**src/rtl/ppu_out_wb.sv**
```systemverilog
// ppu_out_wb: writeback stage behind the PPU array.
// Issues credits so that every vector launched into the non-stallable PPU
// pipeline owns a FIFO slot, captures tagged PPU outputs into a small FIFO and
// writes them to the output feature-map buffer with row/column address
// generation.
`ifndef S
`define S 2
`endif
`ifndef R
`define R 2
`endif

module ppu_out_wb #(
  parameter int FIFO_DEPTH = 8,
  parameter int ADDR_WIDTH = 16,
  parameter int CNT_WIDTH  = 16
) (
  input  logic                  clk,
  input  logic                  rstn,
  input  logic                  start,
  input  logic [ADDR_WIDTH-1:0] base_addr,
  input  logic [CNT_WIDTH-1:0]  n_cols,
  input  logic [CNT_WIDTH-1:0]  n_rows,
  input  logic [ADDR_WIDTH-1:0] row_stride,
  output logic                  busy,
  output logic                  done,
  output logic                  err,
  input  logic                  issue,
  output logic                  issue_ok,
  input  logic                  in_valid,
  input  logic [`S*`R*8-1:0]    in_data,
  output logic                  wr_en,
  output logic [ADDR_WIDTH-1:0] wr_addr,
  output logic [`S*`R*8-1:0]    wr_data,
  input  logic                  wr_rdy
);

  localparam int DW = `S*`R*8;
  localparam int PW = $clog2(FIFO_DEPTH);
  localparam int OW = PW + 1;
  localparam int TW = 2 * CNT_WIDTH;

  typedef enum logic [1:0] {
    ST_IDLE = 2'd0,
    ST_RUN  = 2'd1,
    ST_DONE = 2'd2
  } state_e;

  state_e                state_q, state_d;
  logic [CNT_WIDTH-1:0]  ncols_q, ncols_d;
  logic [ADDR_WIDTH-1:0] stride_q, stride_d;
  logic [TW-1:0]         total_q, total_d;
  logic [TW-1:0]         issued_q, issued_d;
  logic [TW-1:0]         xfer_cnt_q, xfer_cnt_d;
  logic [OW-1:0]         out_q, out_d;
  logic [OW-1:0]         cnt_q, cnt_d;
  logic [PW-1:0]         wptr_q, wptr_d;
  logic [PW-1:0]         rptr_q, rptr_d;
  logic [ADDR_WIDTH-1:0] row_base_q, row_base_d;
  logic [CNT_WIDTH-1:0]  col_q, col_d;
  logic                  busy_q, busy_d;
  logic                  done_q, done_d;
  logic                  err_q, err_d;
  logic                  issue_ok_q, issue_ok_d;
  logic                  wr_en_q, wr_en_d;
  logic [ADDR_WIDTH-1:0] wr_addr_q, wr_addr_d;
  logic [DW-1:0]         wr_data_q, wr_data_d;
  logic [DW-1:0]         mem_q [FIFO_DEPTH];

  logic                  start_acc_s;
  logic                  issue_acc_s;
  logic                  xfer_s;
  logic                  push_s;
  logic                  err_set_s;
  logic [OW-1:0]         in_flight_s;

  // Next-state logic: credits, FIFO pointers, address generation and job FSM.
  always_comb begin
    start_acc_s = start && (state_q == ST_IDLE);
    issue_acc_s = issue && issue_ok_q;
    xfer_s      = wr_en_q && wr_rdy;
    // Vectors launched but not yet arrived from the PPU array.
    in_flight_s = out_q - cnt_q;
    push_s      = in_valid && (in_flight_s != {OW{1'b0}});
    err_set_s   = (issue && !issue_ok_q) || (in_valid && (in_flight_s == {OW{1'b0}}));

    state_d  = state_q;
    ncols_d  = ncols_q;
    stride_d = stride_q;
    total_d  = total_q;

    case ({issue_acc_s, xfer_s})
      2'b10:   out_d = out_q + OW'(1);
      2'b01:   out_d = out_q - OW'(1);
      default: out_d = out_q;
    endcase

    case ({push_s, xfer_s})
      2'b10:   cnt_d = cnt_q + OW'(1);
      2'b01:   cnt_d = cnt_q - OW'(1);
      default: cnt_d = cnt_q;
    endcase

    issued_d   = issue_acc_s ? (issued_q + TW'(1)) : issued_q;
    xfer_cnt_d = xfer_s ? (xfer_cnt_q + TW'(1)) : xfer_cnt_q;
    wptr_d     = push_s ? (wptr_q + PW'(1)) : wptr_q;
    rptr_d     = xfer_s ? (rptr_q + PW'(1)) : rptr_q;

    if (xfer_s) begin
      if (col_q == (ncols_q - CNT_WIDTH'(1))) begin
        col_d      = {CNT_WIDTH{1'b0}};
        row_base_d = row_base_q + stride_q;
      end else begin
        col_d      = col_q + CNT_WIDTH'(1);
        row_base_d = row_base_q;
      end
    end else begin
      col_d      = col_q;
      row_base_d = row_base_q;
    end

    case (state_q)
      ST_IDLE: begin
        if (start_acc_s) begin
          ncols_d    = n_cols;
          stride_d   = row_stride;
          total_d    = TW'(n_cols) * TW'(n_rows);
          issued_d   = {TW{1'b0}};
          xfer_cnt_d = {TW{1'b0}};
          out_d      = {OW{1'b0}};
          cnt_d      = {OW{1'b0}};
          wptr_d     = {PW{1'b0}};
          rptr_d     = {PW{1'b0}};
          row_base_d = base_addr;
          col_d      = {CNT_WIDTH{1'b0}};
          state_d    = ((n_cols == {CNT_WIDTH{1'b0}}) || (n_rows == {CNT_WIDTH{1'b0}}))
                       ? ST_DONE : ST_RUN;
        end else begin
          state_d = ST_IDLE;
        end
      end
      ST_RUN: begin
        if (xfer_s && (xfer_cnt_q == (total_q - TW'(1)))) begin
          state_d = ST_DONE;
        end else begin
          state_d = ST_RUN;
        end
      end
      ST_DONE: state_d = ST_IDLE;
      default: state_d = ST_IDLE;
    endcase

    // Errors raised in the same cycle as an accepted start still stick.
    err_d = err_set_s || (err_q && !start_acc_s);

    // Outputs are registered from the next-state view so they describe the
    // counters as they stand in the cycle they are presented.
    busy_d     = (state_d != ST_IDLE);
    done_d     = (state_d == ST_DONE);
    issue_ok_d = (state_d == ST_RUN) && (out_d < OW'(FIFO_DEPTH)) && (issued_d < total_d);
    wr_en_d    = (state_d == ST_RUN) && (cnt_d != {OW{1'b0}});
    wr_addr_d  = row_base_d + ADDR_WIDTH'(col_d);
    // A vector pushed into an (effectively) empty FIFO becomes the head directly.
    wr_data_d  = (push_s && (rptr_d == wptr_q)) ? in_data : mem_q[rptr_d];
  end

  // FIFO storage; pointers and occupancy carry the reset, the data does not.
  always_ff @(posedge clk) begin
    if (push_s) begin
      mem_q[wptr_q] <= in_data;
    end
  end

  // State, counters and registered outputs.
  always_ff @(posedge clk or negedge rstn) begin
    if (!rstn) begin
      state_q    <= ST_IDLE;
      ncols_q    <= {CNT_WIDTH{1'b0}};
      stride_q   <= {ADDR_WIDTH{1'b0}};
      total_q    <= {TW{1'b0}};
      issued_q   <= {TW{1'b0}};
      xfer_cnt_q <= {TW{1'b0}};
      out_q      <= {OW{1'b0}};
      cnt_q      <= {OW{1'b0}};
      wptr_q     <= {PW{1'b0}};
      rptr_q     <= {PW{1'b0}};
      row_base_q <= {ADDR_WIDTH{1'b0}};
      col_q      <= {CNT_WIDTH{1'b0}};
      busy_q     <= 1'b0;
      done_q     <= 1'b0;
      err_q      <= 1'b0;
      issue_ok_q <= 1'b0;
      wr_en_q    <= 1'b0;
      wr_addr_q  <= {ADDR_WIDTH{1'b0}};
      wr_data_q  <= {DW{1'b0}};
    end else begin
      state_q    <= state_d;
      ncols_q    <= ncols_d;
      stride_q   <= stride_d;
      total_q    <= total_d;
      issued_q   <= issued_d;
      xfer_cnt_q <= xfer_cnt_d;
      out_q      <= out_d;
      cnt_q      <= cnt_d;
      wptr_q     <= wptr_d;
      rptr_q     <= rptr_d;
      row_base_q <= row_base_d;
      col_q      <= col_d;
      busy_q     <= busy_d;
      done_q     <= done_d;
      err_q      <= err_d;
      issue_ok_q <= issue_ok_d;
      wr_en_q    <= wr_en_d;
      wr_addr_q  <= wr_addr_d;
      wr_data_q  <= wr_data_d;
    end
  end

  assign busy     = busy_q;
  assign done     = done_q;
  assign err      = err_q;
  assign issue_ok = issue_ok_q;
  assign wr_en    = wr_en_q;
  assign wr_addr  = wr_addr_q;
  assign wr_data  = wr_data_q;

endmodule

```
**config.mk**
```make
export PLATFORM = asap7
export DESIGN_NAME = ppu_out_wb
export DESIGN_NICKNAME = d
export VERILOG_FILES = /design/src/rtl/ppu_out_wb.sv
export SDC_FILE = /design/constraint.sdc
export NUM_CORES = 2
export LEC_CHECK = 0
export BUFFER_PORTS_ARGS = -buffer_cell BUFx2_ASAP7_75t_R
export CAP_MARGIN = 20
export CORE_MARGIN = 1
export CORE_UTILIZATION = 55
export CORNER = TC
export CTS_CLUSTER_DIAMETER = 8
export DETAILED_ROUTE_END_ITERATION = 16
export PLACE_DENSITY = 0.75
export SLEW_MARGIN = 20
export SYNTH_ARGS = -nofsm -noshare
export SYNTH_HDL_FRONTEND = slang
export SYNTH_SLANG_ARGS = --single-unit
```
**constraint.sdc**
```tcl
# times in ps, capacitances in fF
create_clock -name clk -period 1370 [get_ports clk]
set_input_delay 205.5 -clock clk [delete_from_list [all_inputs] [get_ports clk]]
set_output_delay 205.5 -clock clk [all_outputs]
set_load 2 [all_outputs]
```
**asap7_excerpts/config.mk**
```make
# Some lines of asap7/config.mk
# The design's config.mk overrides what is set with ?=.
export DONT_USE_CELLS          = *x1p*_ASAP7* *xp*_ASAP7*
export DONT_USE_CELLS          += SDF* ICG*
export IO_PLACER_H             ?= M4
export IO_PLACER_V             ?= M5
export PLACE_DENSITY ?= 0.60
export MIN_ROUTING_LAYER       ?= M2
export MIN_CLK_ROUTING_LAYER   ?= M4
export MAX_ROUTING_LAYER       ?= M7
```
**asap7_excerpts/tech.lef**
```lef
# Some lines of asap7/lef/asap7_tech_1x_201209.lef
LAYER M2
  TYPE ROUTING ;
  DIRECTION HORIZONTAL ;
  WIDTH 0.018 ;
  PITCH 0.045 0.036 ;
END M2
LAYER M3
  TYPE ROUTING ;
  DIRECTION VERTICAL ;
  PITCH 0.036 ;
  WIDTH 0.018 ;
END M3
LAYER M4
  TYPE ROUTING ;
  DIRECTION HORIZONTAL ;
  PITCH 0.048 ;
  WIDTH 0.024 ;
END M4
LAYER M5
  TYPE ROUTING ;
  DIRECTION VERTICAL ;
  PITCH 0.048 ;
  WIDTH 0.024 ;
END M5
LAYER M6
  TYPE ROUTING ;
  DIRECTION HORIZONTAL ;
  PITCH 0.064 ;
  WIDTH 0.032 ;
END M6
LAYER M7
  TYPE ROUTING ;
  DIRECTION VERTICAL ;
  PITCH 0.064 ;
  WIDTH 0.032 ;
  TYPE ROUTING ;
  DIRECTION VERTICAL ;
END M7
# Some lines of asap7/lef/asap7sc7p5t_28_R_1x_220121a.lef
SITE asap7sc7p5t
  CLASS CORE ;
  SIZE 0.054 BY 0.270 ;
END asap7sc7p5t
```
**asap7_excerpts/setRC.tcl**
```tcl
# Some lines of asap7/setRC.tcl
# kohm/um and fF/um, for estimates until the routed wires are extracted.
set_layer_rc -layer M2 -resistance 4.62311E-02 -capacitance 1.84542E-01
set_layer_rc -layer M3 -resistance 3.63251E-02 -capacitance 1.53955E-01
set_layer_rc -layer M4 -resistance 2.03083E-02 -capacitance 1.89434E-01
set_layer_rc -layer M5 -resistance 1.93005E-02 -capacitance 1.71593E-01
set_layer_rc -layer M6 -resistance 1.18619E-02 -capacitance 1.76146E-01
set_layer_rc -layer M7 -resistance 1.25311E-02 -capacitance 1.47030E-01
set_wire_rc -signal -resistance 3.23151E-02 -capacitance 1.73323E-01
set_wire_rc -clock -resistance 5.13971E-02 -capacitance 1.44549E-01
```
**asap7_excerpts/cells.lib**
```liberty
/* An excerpt, not the whole library; the values are those that the flow read. Cells: for some kinds
   of gate, the type with the most total area after synthesis. Some cells of the worst setup path
   after synthesis are included. Some of that path's arcs have their delay table, in full. Of an
   arc's conditions, only those that set its delay on the path are kept. Further tables are
   examples, with their first few index points only. All files have the units and conditions of the
   first. Everything else is left out. */
/* asap7/lib/NLDM/asap7sc7p5t_AO_RVT_TT_nldm_211120.lib.gz */
library (asap7sc7p5t_AO_RVT_TT_nldm_211120) {
  delay_model : table_lookup;
  capacitive_load_unit (1,ff);
  leakage_power_unit : "1pW";
  time_unit : "1ps";
  voltage_unit : "1V";
  input_threshold_pct_fall : 50;
  input_threshold_pct_rise : 50;
  nom_temperature : 25;
  nom_voltage : 0.7;
  output_threshold_pct_fall : 50;
  output_threshold_pct_rise : 50;
  slew_lower_threshold_pct_fall : 10;
  slew_lower_threshold_pct_rise : 10;
  slew_upper_threshold_pct_fall : 90;
  slew_upper_threshold_pct_rise : 90;
  operating_conditions (PVT_0P7V_25C) {
    process : 1;
    temperature : 25;
    voltage : 0.7;
  }
  lu_table_template (delay_template_7x7_x1) {
    variable_1 : input_net_transition;
    variable_2 : total_output_net_capacitance;
  }
  power_lut_template (power_template_7x7_x1) {
    variable_1 : input_transition_time;
    variable_2 : total_output_net_capacitance;
  }
  cell (AO21x1_ASAP7_75t_R) {
    area : 0.08748;
    leakage_power () {
      value : 121.333;
    }
    pin (Y) {
      direction : output;
      function : "(A1 * A2) + (B)";
      internal_power () {
        related_pin : "B";
        when : "(!A1 * !A2)";
        rise_power (power_template_7x7_x1) {
          index_1 ("5, 10");
          index_2 ("0.72, 1.44, 2.88");
          values ( \
            "0.101072, 0.105126, 0.108445", \
            "0.096912, 0.100737, 0.104178" \
          );
        }
      }
    }
    pin (A1) {
      direction : input;
      capacitance : 0.556025;
    }
    pin (A2) {
      direction : input;
      capacitance : 0.57002;
    }
    pin (B) {
      direction : input;
      capacitance : 0.570737;
    }
  }
  cell (AO32x1_ASAP7_75t_R) {
    area : 0.11664;
    pin (Y) {
      direction : output;
      function : "(A1 * A2 * A3) + (B1 * B2)";
      timing () {
        related_pin : "B1";
        timing_sense : positive_unate;
        timing_type : combinational;
        when : "(A1 * A2 * !A3 * B2)";
        cell_fall (delay_template_7x7_x1) {
          index_1 ("5, 10, 20, 40, 80, 160, 320");
          index_2 ("0.72, 1.44, 2.88, 5.76, 11.52, 23.04, 46.08");
          values ( \
            "28.1341, 31.5512, 37.2721, 47.3542, 66.3508, 103.86, 178.565", \
            "29.5465, 33.0748, 38.6973, 48.7076, 67.7304, 105.217, 179.944", \
            "32.463, 35.9005, 41.6236, 51.7072, 70.7364, 108.23, 182.956", \
            "38.9899, 42.4135, 48.0494, 58.1368, 77.1739, 114.661, 189.391", \
            "48.9623, 52.5583, 58.47, 68.7545, 87.906, 125.388, 200.053", \
            "62.83, 66.6937, 72.8497, 83.2436, 102.449, 140.196, 214.97", \
            "81.551, 85.9403, 92.5826, 103.306, 122.666, 160.253, 235.285" \
          );
        }
      }
    }
    pin (A1) {
      direction : input;
      capacitance : 0.502399;
    }
    pin (A2) {
      direction : input;
      capacitance : 0.416872;
    }
    pin (A3) {
      direction : input;
      capacitance : 0.465327;
    }
    pin (B1) {
      direction : input;
      capacitance : 0.443051;
    }
    pin (B2) {
      direction : input;
      capacitance : 0.401133;
    }
  }
}
/* asap7/lib/NLDM/asap7sc7p5t_INVBUF_RVT_TT_nldm_220122.lib.gz */
library (asap7sc7p5t_INVBUF_RVT_TT_nldm_211120) {
  lu_table_template (delay_template_7x7_x1) {
    variable_1 : input_net_transition;
    variable_2 : total_output_net_capacitance;
  }
  cell (INVx1_ASAP7_75t_R) {
    area : 0.04374;
    pin (Y) {
      direction : output;
      function : "!A";
      timing () {
        related_pin : "A";
        timing_sense : negative_unate;
        timing_type : combinational;
        cell_rise (delay_template_7x7_x1) {
          index_1 ("5, 10, 20, 40, 80, 160, 320");
          index_2 ("0.72, 1.44, 2.88, 5.76, 11.52, 23.04, 46.08");
          values ( \
            "6.90715, 9.84125, 15.5755, 26.9756, 49.6911, 95.0852, 185.841", \
            "8.69936, 11.6159, 17.3129, 28.738, 51.4415, 96.774, 187.526", \
            "11.5932, 15.2686, 21.1646, 32.4575, 55.0418, 100.506, 191.151", \
            "15.6899, 20.6986, 28.2361, 39.9619, 62.513, 107.798, 198.791", \
            "21.0838, 28.1233, 38.7407, 54.3196, 77.9532, 123.03, 213.516", \
            "28.5652, 38.3047, 53.061, 74.7708, 106.1, 154.007, 243.749", \
            "38.8422, 52.0426, 72.259, 102.852, 146.785, 210.057, 305.864" \
          );
        }
      }
    }
    pin (A) {
      direction : input;
      capacitance : 0.619928;
    }
  }
}
/* asap7/lib/NLDM/asap7sc7p5t_OA_RVT_TT_nldm_211120.lib.gz */
library (asap7sc7p5t_OA_RVT_TT_nldm_211120) {
  lu_table_template (delay_template_7x7_x1) {
    variable_1 : input_net_transition;
    variable_2 : total_output_net_capacitance;
  }
  cell (OA211x2_ASAP7_75t_R) {
    area : 0.11664;
    pin (Y) {
      direction : output;
      function : "(A1 * B * C) + (A2 * B * C)";
      timing () {
        related_pin : "C";
        timing_sense : positive_unate;
        timing_type : combinational;
        when : "(A1 * A2 * B)";
        cell_fall (delay_template_7x7_x1) {
          index_1 ("5, 10, 20, 40, 80, 160, 320");
          index_2 ("1.44, 2.88, 5.76, 11.52, 23.04, 46.08, 92.16");
          values ( \
            "37.0058, 41.0607, 47.5157, 58.1901, 77.7215, 115.512, 190.652", \
            "38.6479, 42.7264, 49.1665, 59.8445, 79.4002, 117.215, 192.336", \
            "42.104, 46.1781, 52.5883, 63.3702, 82.926, 120.724, 195.861", \
            "49.774, 53.8421, 60.2916, 71.0875, 90.6308, 128.458, 203.58", \
            "64.0913, 68.2256, 74.6866, 85.4773, 104.973, 142.811, 217.838", \
            "86.499, 91.0953, 98.195, 109.334, 129.061, 166.855, 241.953", \
            "118.42, 123.889, 131.769, 143.737, 163.894, 201.632, 276.585" \
          );
        }
      }
    }
    pin (A1) {
      direction : input;
      capacitance : 0.488092;
    }
    pin (A2) {
      direction : input;
      capacitance : 0.516908;
    }
    pin (B) {
      direction : input;
      capacitance : 0.393812;
    }
    pin (C) {
      direction : input;
      capacitance : 0.404454;
    }
  }
}
/* asap7/lib/NLDM/asap7sc7p5t_SEQ_RVT_TT_nldm_220123.lib */
library (asap7sc7p5t_SEQ_RVT_TT_nldm_220123) {
  power_lut_template (passive_power_template_7x1) {
    variable_1 : input_transition_time;
  }
  cell (DFFASRHQNx1_ASAP7_75t_R) {
    area : 0.37908;
    leakage_power () {
      value : 288.555;
    }
    pin (QN) {
      direction : output;
      function : "IQN";
    }
    pin (CLK) {
      direction : input;
      capacitance : 0.462899;
      internal_power () {
        when : "(!D * !RESETN * !SETN * !QN)";
        rise_power (passive_power_template_7x1) {
          index_1 ("5, 10");
          values ( \
            "0.267014, 0.264108" \
          );
        }
      }
    }
    pin (D) {
      direction : input;
      capacitance : 0.561679;
    }
    pin (RESETN) {
      direction : input;
      capacitance : 0.73979;
    }
    pin (SETN) {
      direction : input;
      capacitance : 1.07945;
    }
    ff (IQN,IQNN) {
      clear : "!SETN";
      clocked_on : "CLK";
      next_state : "!D";
      preset : "!RESETN";
    }
  }
}
/* asap7/lib/NLDM/asap7sc7p5t_SIMPLE_RVT_TT_nldm_211120.lib.gz */
library (asap7sc7p5t_SIMPLE_RVT_TT_nldm_211120) {
  cell (FAx1_ASAP7_75t_R) {
    area : 0.20412;
    leakage_power () {
      value : 212.189;
    }
    pin (CON) {
      direction : output;
      function : "(!A * !B) + (!A * !CI) + (!B * !CI)";
    }
    pin (SN) {
      direction : output;
      function : "(A * B * !CI) + (A * !B * CI) + (!A * B * CI) + (!A * !B * !CI)";
    }
    pin (A) {
      direction : input;
      capacitance : 1.82696;
    }
    pin (B) {
      direction : input;
      capacitance : 1.99671;
    }
    pin (CI) {
      direction : input;
      capacitance : 1.49446;
    }
  }
}
```
---- Yosys cells after proc, flatten, opt, wreduce, memory -nomap -nowiden ----
Memories as Yosys holds them, arrays and structs flattened. A register that Yosys moved wholly into a read port is not among the register bits.
Index checks and enable logic that the tools add are counted.
operators by class
  add/subtract/negate cells ............... 14
  $mul .................................... 1
  magnitude comparators ................... 2
  equal/unequal tests ..................... 9
  mux-type cells .......................... 34
  reduce and logical (&&, ||, !) cells .... 25
operators by type and width
  kind                                                                   count
  32-bit two-way mux                                                     8
  16-bit two-way mux                                                     8
  32-bit by 1-bit adder with 32-bit output (second input constant)       2
  16-bit adder                                                           2
  32-bit == test                                                         1
  16-bit logical NOT                                                     2
  32-bit less-than comparator                                            1
  16-bit by 16-bit multiplier with 32-bit output                         1
  32-bit by 1-bit subtractor with 32-bit output (second input constant)  1
  3-bit two-way mux                                                      6
  16-bit by 1-bit adder with 16-bit output (second input constant)       1
  16-bit == test                                                         1
  4-bit two-way mux                                                      4
  4-bit case mux with 2 select lines                                     2
  16-bit by 1-bit subtractor with 16-bit output (second input constant)  1
  1-bit logical AND                                                      11
  4-bit by 1-bit adder with 4-bit output (second input constant)         2
  2-bit by 1-bit == test with 1-bit output (second input constant)       4
  4-bit nonzero test                                                     2
  4-bit by 1-bit subtractor with 4-bit output (second input constant)    2
  3-bit by 1-bit adder with 3-bit output (second input constant)         2
  2-bit == test (second input constant)                                  3
  2-bit two-way mux                                                      3
  4-bit logical NOT                                                      1
  9 further kinds                                                        14
storage, ports and cells
  register bits ........................... 197
  RAM bits ................................ 256
  input port bits ......................... 102
  output and inout bits ................... 53
  memories kept ........................... 1
memories
  name   depth  width  read ports  clocked after Yosys merged registers in  wr ports  RTL line  source
  mem_q  8      32     1           1                                        1         68        logic [DW-1:0] mem_q [FIFO_DEPTH];

---- Logic depth before layout (Yosys ltp) ----
  depth after elaboration ................. 9
  depth in mapped cells ................... 29
  mapped depth without buffers ............ 26

---- Worst setup path after synthesis ----
Ideal clock, no wire load.
  path type ............................... input to register
  start ................................... input n_cols[0]
  end ..................................... register issue_ok_q (netlist: issue_ok)
  setup time .............................. 26.5 ps
  data arrival time ....................... 1107.7 ps
  setup slack ............................. 235.8 ps
  cell stages on the path ................. 28
  path buffers ............................ 3
  path through ............................ BUFx2 BUFx2 BUFx2 AND2x2 FAx1 INVx1 FAx1 OR3x1 INVx1 FAx1 XOR2x2 FAx1 INVx1 FAx1 XNOR2x2 XNOR2x2 AND2x2 AO21x1 AO32x1 OA211x2 MAJx2 AO21x1 AO31x2 AO32x1 AO22x1 OA21x2 AO211x2 NAND3x1
between the ends
  cells in the longest elaborated chain, start to end .. 8
  elaborated cells between the ends (all ways) .. 12
  classes of those cells .................. 1 x mul; 1 x order compare; 1 x eq/ne; 5 x mux; 4 x reduce/logical
ends and longest elaborated chain
  what                                                                                    RTL line  source
  from (decl)                                                                             22        input logic [CNT_WIDTH-1:0] n_cols,
  branches (longest 7 deep; another with 16-bit by 16-bit multiplier with 32-bit output)  --
  1-bit logical AND *                                                                     160       issue_ok_d = (state_d == ST_RUN) && (out_d < OW'(FIFO_DEPTH)) && (issued_d < total_d);
  net issue_ok_d                                                                          64        logic issue_ok_q, issue_ok_d;
  to (signal assigned)                                                                    212       issue_ok_q <= issue_ok_d;
  to (decl)                                                                               64
Mark *: on every way through the listed nets, which the timed path passes.
A chain may end at the register's enable or synchronous reset.

---- Final worst setup path ----
Ends and elaborated chain as after synthesis.

---- Cells and area after synthesis, for the excerpt's cell types ----
cells by type
  cell type                      count  area of all instances (um^2)
  DFFASRHQNx1                    228    86.430
  AO21x1                         486    42.515
  FAx1                           200    40.824
  INVx1                          485    21.214
  OA211x2                        88     10.264
  AO32x1                         9      1.050
  types not in the excerpt (37)  2486   303.104
  all cells                      3982   505.401

---- Slew, load and delay along the worst setup path after synthesis ----
Ideal clock, no wire load.
start of the path
  path type ............................... input to register
  arrival at the input port ............... 205.5 ps
arc by arc
  cell type      pins       edge in and out  input transition (ps)  load (fF)  arc delay (ps)  output arrival (ps)
  BUFx2          A -> Y     rise -> rise     0.0                    4.88       22.9            228.4
  BUFx2          A -> Y     rise -> rise     25.2                   6.26       34.0            262.4
  BUFx2          A -> Y     rise -> rise     31.2                   5.81       34.8            297.1
  AND2x2         B -> Y     rise -> rise     29.4                   2.00       27.9            325.0
  FAx1           B -> SN    rise -> rise     14.6                   0.62       34.8            359.8
  INVx1          A -> Y     rise -> fall     33.4                   2.00       18.8            378.5
  FAx1           B -> CON   fall -> rise     21.0                   1.80       34.3            412.8
  FAx1           CON -> SN  rise -> fall     51.4                   1.12       22.9            435.7
  OR3x1          B -> Y     fall -> fall     33.8                   0.62       33.6            469.2
  INVx1          A -> Y     fall -> rise     12.3                   2.49       16.6            485.9
  FAx1           B -> SN    rise -> fall     24.7                   1.92       65.5            551.4
  XOR2x2         A -> Y     fall -> rise     46.4                   2.00       44.9            596.3
  (+6 left out)  --         --               --                     --         --              --
  AND2x2         B -> Y     fall -> fall     9.8                    0.57       18.7            821.5
  AO21x1         B -> Y     fall -> fall     7.2                    2.08       26.7            848.3
  AO32x1         B1 -> Y    fall -> fall     19.3                   1.67       36.6            884.9
  OA211x2        C -> Y     fall -> fall     18.2                   0.96       40.1            925.0
  MAJx2          C -> Y     fall -> fall     13.9                   0.57       27.7            952.8
  AO21x1         A2 -> Y    fall -> fall     9.3                    0.91       20.9            973.7
  AO31x2         B -> Y     fall -> fall     11.2                   0.50       19.6            993.3
  AO32x1         A1 -> Y    fall -> fall     6.3                    0.37       25.4            1018.7
  AO22x1         A1 -> Y    fall -> fall     9.8                    0.55       25.8            1044.5
  OA21x2         A1 -> Y    fall -> fall     10.3                   0.90       23.9            1068.4
  AO211x2        A1 -> Y    fall -> fall     9.6                    1.15       24.2            1092.5
  NAND3x1        C -> Y     fall -> rise     9.7                    0.56       15.2            1107.7
end of the path
  data arrival time ....................... 1107.7 ps
  data required time ...................... 1343.5 ps
  setup slack ............................. 235.8 ps

==> summary.md <==
| Metric | Value |
|---|---|
| Final hold slack | `66.8 ps` |
| Synth Register Bits | `484` |
| Setup violation total in the final timing report | `0` |
| Worst reg2reg setup slack | `501 ps` |
| Worst-Skew Late Latency | `95 ps` |
| Simple-gate share of the synthesized area | `0.247` |
| CTS sink count | `484` |
| Power, Total | `3.41 mW` |
| Main combinational cell family by area after synthesis | `simple AND/OR/NAND/NOR gates` |
| Final core utilization | `0.591` |
| Cts bufs inserted | `34` |
| Pins over their slew limit | `0` |
| CP Data Arrival Time | `1140 ps` |
| GR Overflow Total | `0` |
| CTS max path bufs | `3` |
| WL/cell | `2.17 µm` |
| Status | `complete, no violations` |
| Worst r2r src | `ncols_q[2]` |
| Root Driver | `BUFx8` |
| I/O pins | `155` |
| Cells after synthesis | `3982` |
| Routability cong. | `0.570` |
| Yosys top cell by area | `DFFASRHQNx1` |
| Final nets | `4470` |
| Minimum clock period | `1069 ps` |
| Pin slew with the least headroom to its limit | `248 ps` |
| Clk_skew | `11.1 ps` |
| Peak Freq | `935 MHz` |
| CTS tree | `built` |
| Synth unique cells | `43` |
| Core area | `906 µm²` |
| Slowest cell on the critical path | `FAx1` |
| Setup_tns | `0 ps` |
| Synth area leaders | `DFFASRHQNx1 17%, DFFHQNx1 15%, AO21x1 8.4%` |
| Die H | `32.3 µm` |
| Vias in the first global route | `30700` |
| M2 WL | `3760 µm` |
| Hold Buf Count CTS | `0` |
| Crit Path Class | `input pin to register` |
| Fin crit share | `0.780` |
| First-pass GRT wire length | `15500 µm` |
| Asr flop ratio synth | `0.471` |
| Ratio of cells with drive above 1 in the final layout | `0.317` |
| Slew HR | `0.224` |
| Std cell rows | `111` |
| Largest fanout on the critical path | `25` |
| RSZ-0062 raised after global routing | `false` |
| Power per standard cell area | `6370 nW/µm²` |
| Worst setup SP type | `input pin` |
| Largest net degree at the start of global routing | `143` |
| Yosys top cell area share | `0.171` |
| Peak VDD IR | `4.98 mV` |
| Final Hold Viols | `0` |
| Endpoint class of the critical path | `register` |
| Area delta synth->final | `6.06%` |
| Compound-cell area share of the yosys netlist | `0.171` |
| Leak | `395 nW` |
| WP buf/inv | `4` |
| Crit path depth | `26` |
| Area share of xor/xnor cells in the synthesized design | `0.0924` |
| Die Width | `32.3 µm` |
| Via/cell ratio | `7.48` |
| Detailed placement HPWL | `6590 µm` |
| Drt total wl | `9680 µm` |
| Syn Area/Cell | `0.127 µm²` |
| Starting Density | `0.558` |
| Initial DRC Count | `817` |
| Worst R2R End | `wr_addr[14]` |
| Synth warn | `1` |
| Hold endpoint | `mem_q[7][0]` |
| First-pass DRT Iterations | `4` |
| WP data required | `1441 ps` |
| Antenna Nets Post-Route | `0` |
| WL M3 | `4800 µm` |
| H-tree level count | `2` |
| Synthesized cell area | `505 µm²` |
| Register area share after synthesis | `0.319` |
| Vias after detailed routing | `33400` |
| M4 routed WL | `893 µm` |
| Hold Path Cell Cnt | `2` |
| Antenna diode count | `0` |
| Main synth FF type | `DFFHQNx1` |
| Post_cts resized | `0` |
| Max stage delay on crit path | `84 ps` |
| Post-CTS Setup Inserts | `0` |
| HP Class | `register to register` |
| R2R depth | `19` |
| HP Start | `mem_q[7][0]` |
| Die Area | `1040 µm²` |
| Top delay family on crit path | `adder cells` |
| DRC | `0` |
| Maxcap violations | `0` |
| Reg clk slew, reported paths | `17 ps` |
| Overall Global Routing Usage | `0.111` |
| Most common cell on crit path | `FAx1` |
| Synthesized-area fraction occupied by adder cells | `0.0912` |
| Count of input and output buffers | `154` |
-- flip-flops by register name, summed over array words and instances, names as in the netlist, 3 cells and up --
register and count:
stride_q 16, rptr_q 3, out_q 4, xfer_cnt_q 32
issued_q 32, wptr_q 3, row_base_q 16, mem_q 256
total_q 32, wr_data 32, wr_addr 16, cnt_q 4
col_q 16, ncols_q 16
-- worst max-delay path by stage --
stage	to	start
floorplan	issue_ok	n_cols[0]
detailed placement	issue_ok	n_rows[2]
CTS	issue_ok	n_rows[2]
finish	issue_ok	n_cols[0]
global route	issue_ok	n_cols[0]
global placement	issue_ok	n_cols[0]
-- area by class of cell --
class / count / area, µm²
Sequential cell: 484 / 161
Timing Repair Buffer: 186 / 15.6
Clock inverter: 19 / 4.13
Fill cell: 4885 / 370
Tap cell: 278 / 8.11
Inverter: 485 / 21.2
Multi-Input combinational cell: 2749 / 304
Clock buffer: 43 / 12.0
Tie cell: 228 / 9.97
-- routing by layer --
| metal | part of all wire | vias to the layer above | global-route usage |
|---|---|---|---|
| M1 | - | 12600 | - |
| M6 | 0 | 0 | 0 |
| M7 | 0 | - | 0 |
| M5 | 0.024 | 0 | 0.0184 |
| M4 | 0.092 | 167 | 0.0179 |
| M2 | 0.39 | 19000 | 0.278 |
| M3 | 0.50 | 1711 | 0.229 |
-- cells by family (layout without fill, tap and decap cells) --
family | after synthesis | in the layout
AOI/OAI and AO/OA | 831 | 831
other | 1 | 228
adders and majority gates | 240 | 240
xor gates and xnor gates | 291 | 291
buffers and inverters | 748 | 733
and+or+nand+nor | 1387 | 1387
DFF | 484 | 484
-- worst min-delay path, delay by kind of cell (launching register included) --
kind / cells / cell delay, ps
DFF: 1 / 54
and+or+nand+nor: 1 / 11
AOI/OAI and AO/OA: 1 / 16
-- cells in the final DEF (no fill, tap or decap), types with 73 or more instances in the layout --
master       count
DFFASRHQNx1    228
XOR2x2         115
OR3x1           73
BUFx2          155
TIEHIx1        228
AND2x2         420
AND3x1         177
AO21x1         485
OA211x2         88
INVx1          483
OR2x2          127
DFFHQNx1       256
XNOR2x2        175
FAx1           200
NOR2x1         352
OA21x2          79
NAND2x1        109
-- synthesized netlist by cell type, drive strengths merged, types with 37 or more instances --
cell type  instances
OR4               37
DFFHQN           256
OA21              79
XNOR2            176
XOR2             115
AND2             420
OA211             88
FA               200
AND4              40
NAND2            109
AO21             486
OAI21             60
AND3             177
NOR2             352
BUF              263
DFFASRHQN        228
INV              485
OR2              127
MAJ               40
OR3               73
-- power breakdown --
part           internal [mW]  total, mW  switching, mW
Clock                  0.198      0.375          0.177
Sequential             0.700      0.849          0.150
Combinational           1.15       2.19           1.04
Total                   2.05       3.41           1.36
-- metrics by stage --
step / worst slack, ps / area [µm²] / instances
3_5_place_dp: 206 / 519 / 4405
5_1_grt: 275 / 536 / 4472
6_report: 301 / 536 / 4472
4_1_cts: 309 / 535 / 4467
2_1_floorplan: 236 / 515 / 4209
3_3_place_gp: 213 / 518 / 4403
(Power assumes the default switching activity.)
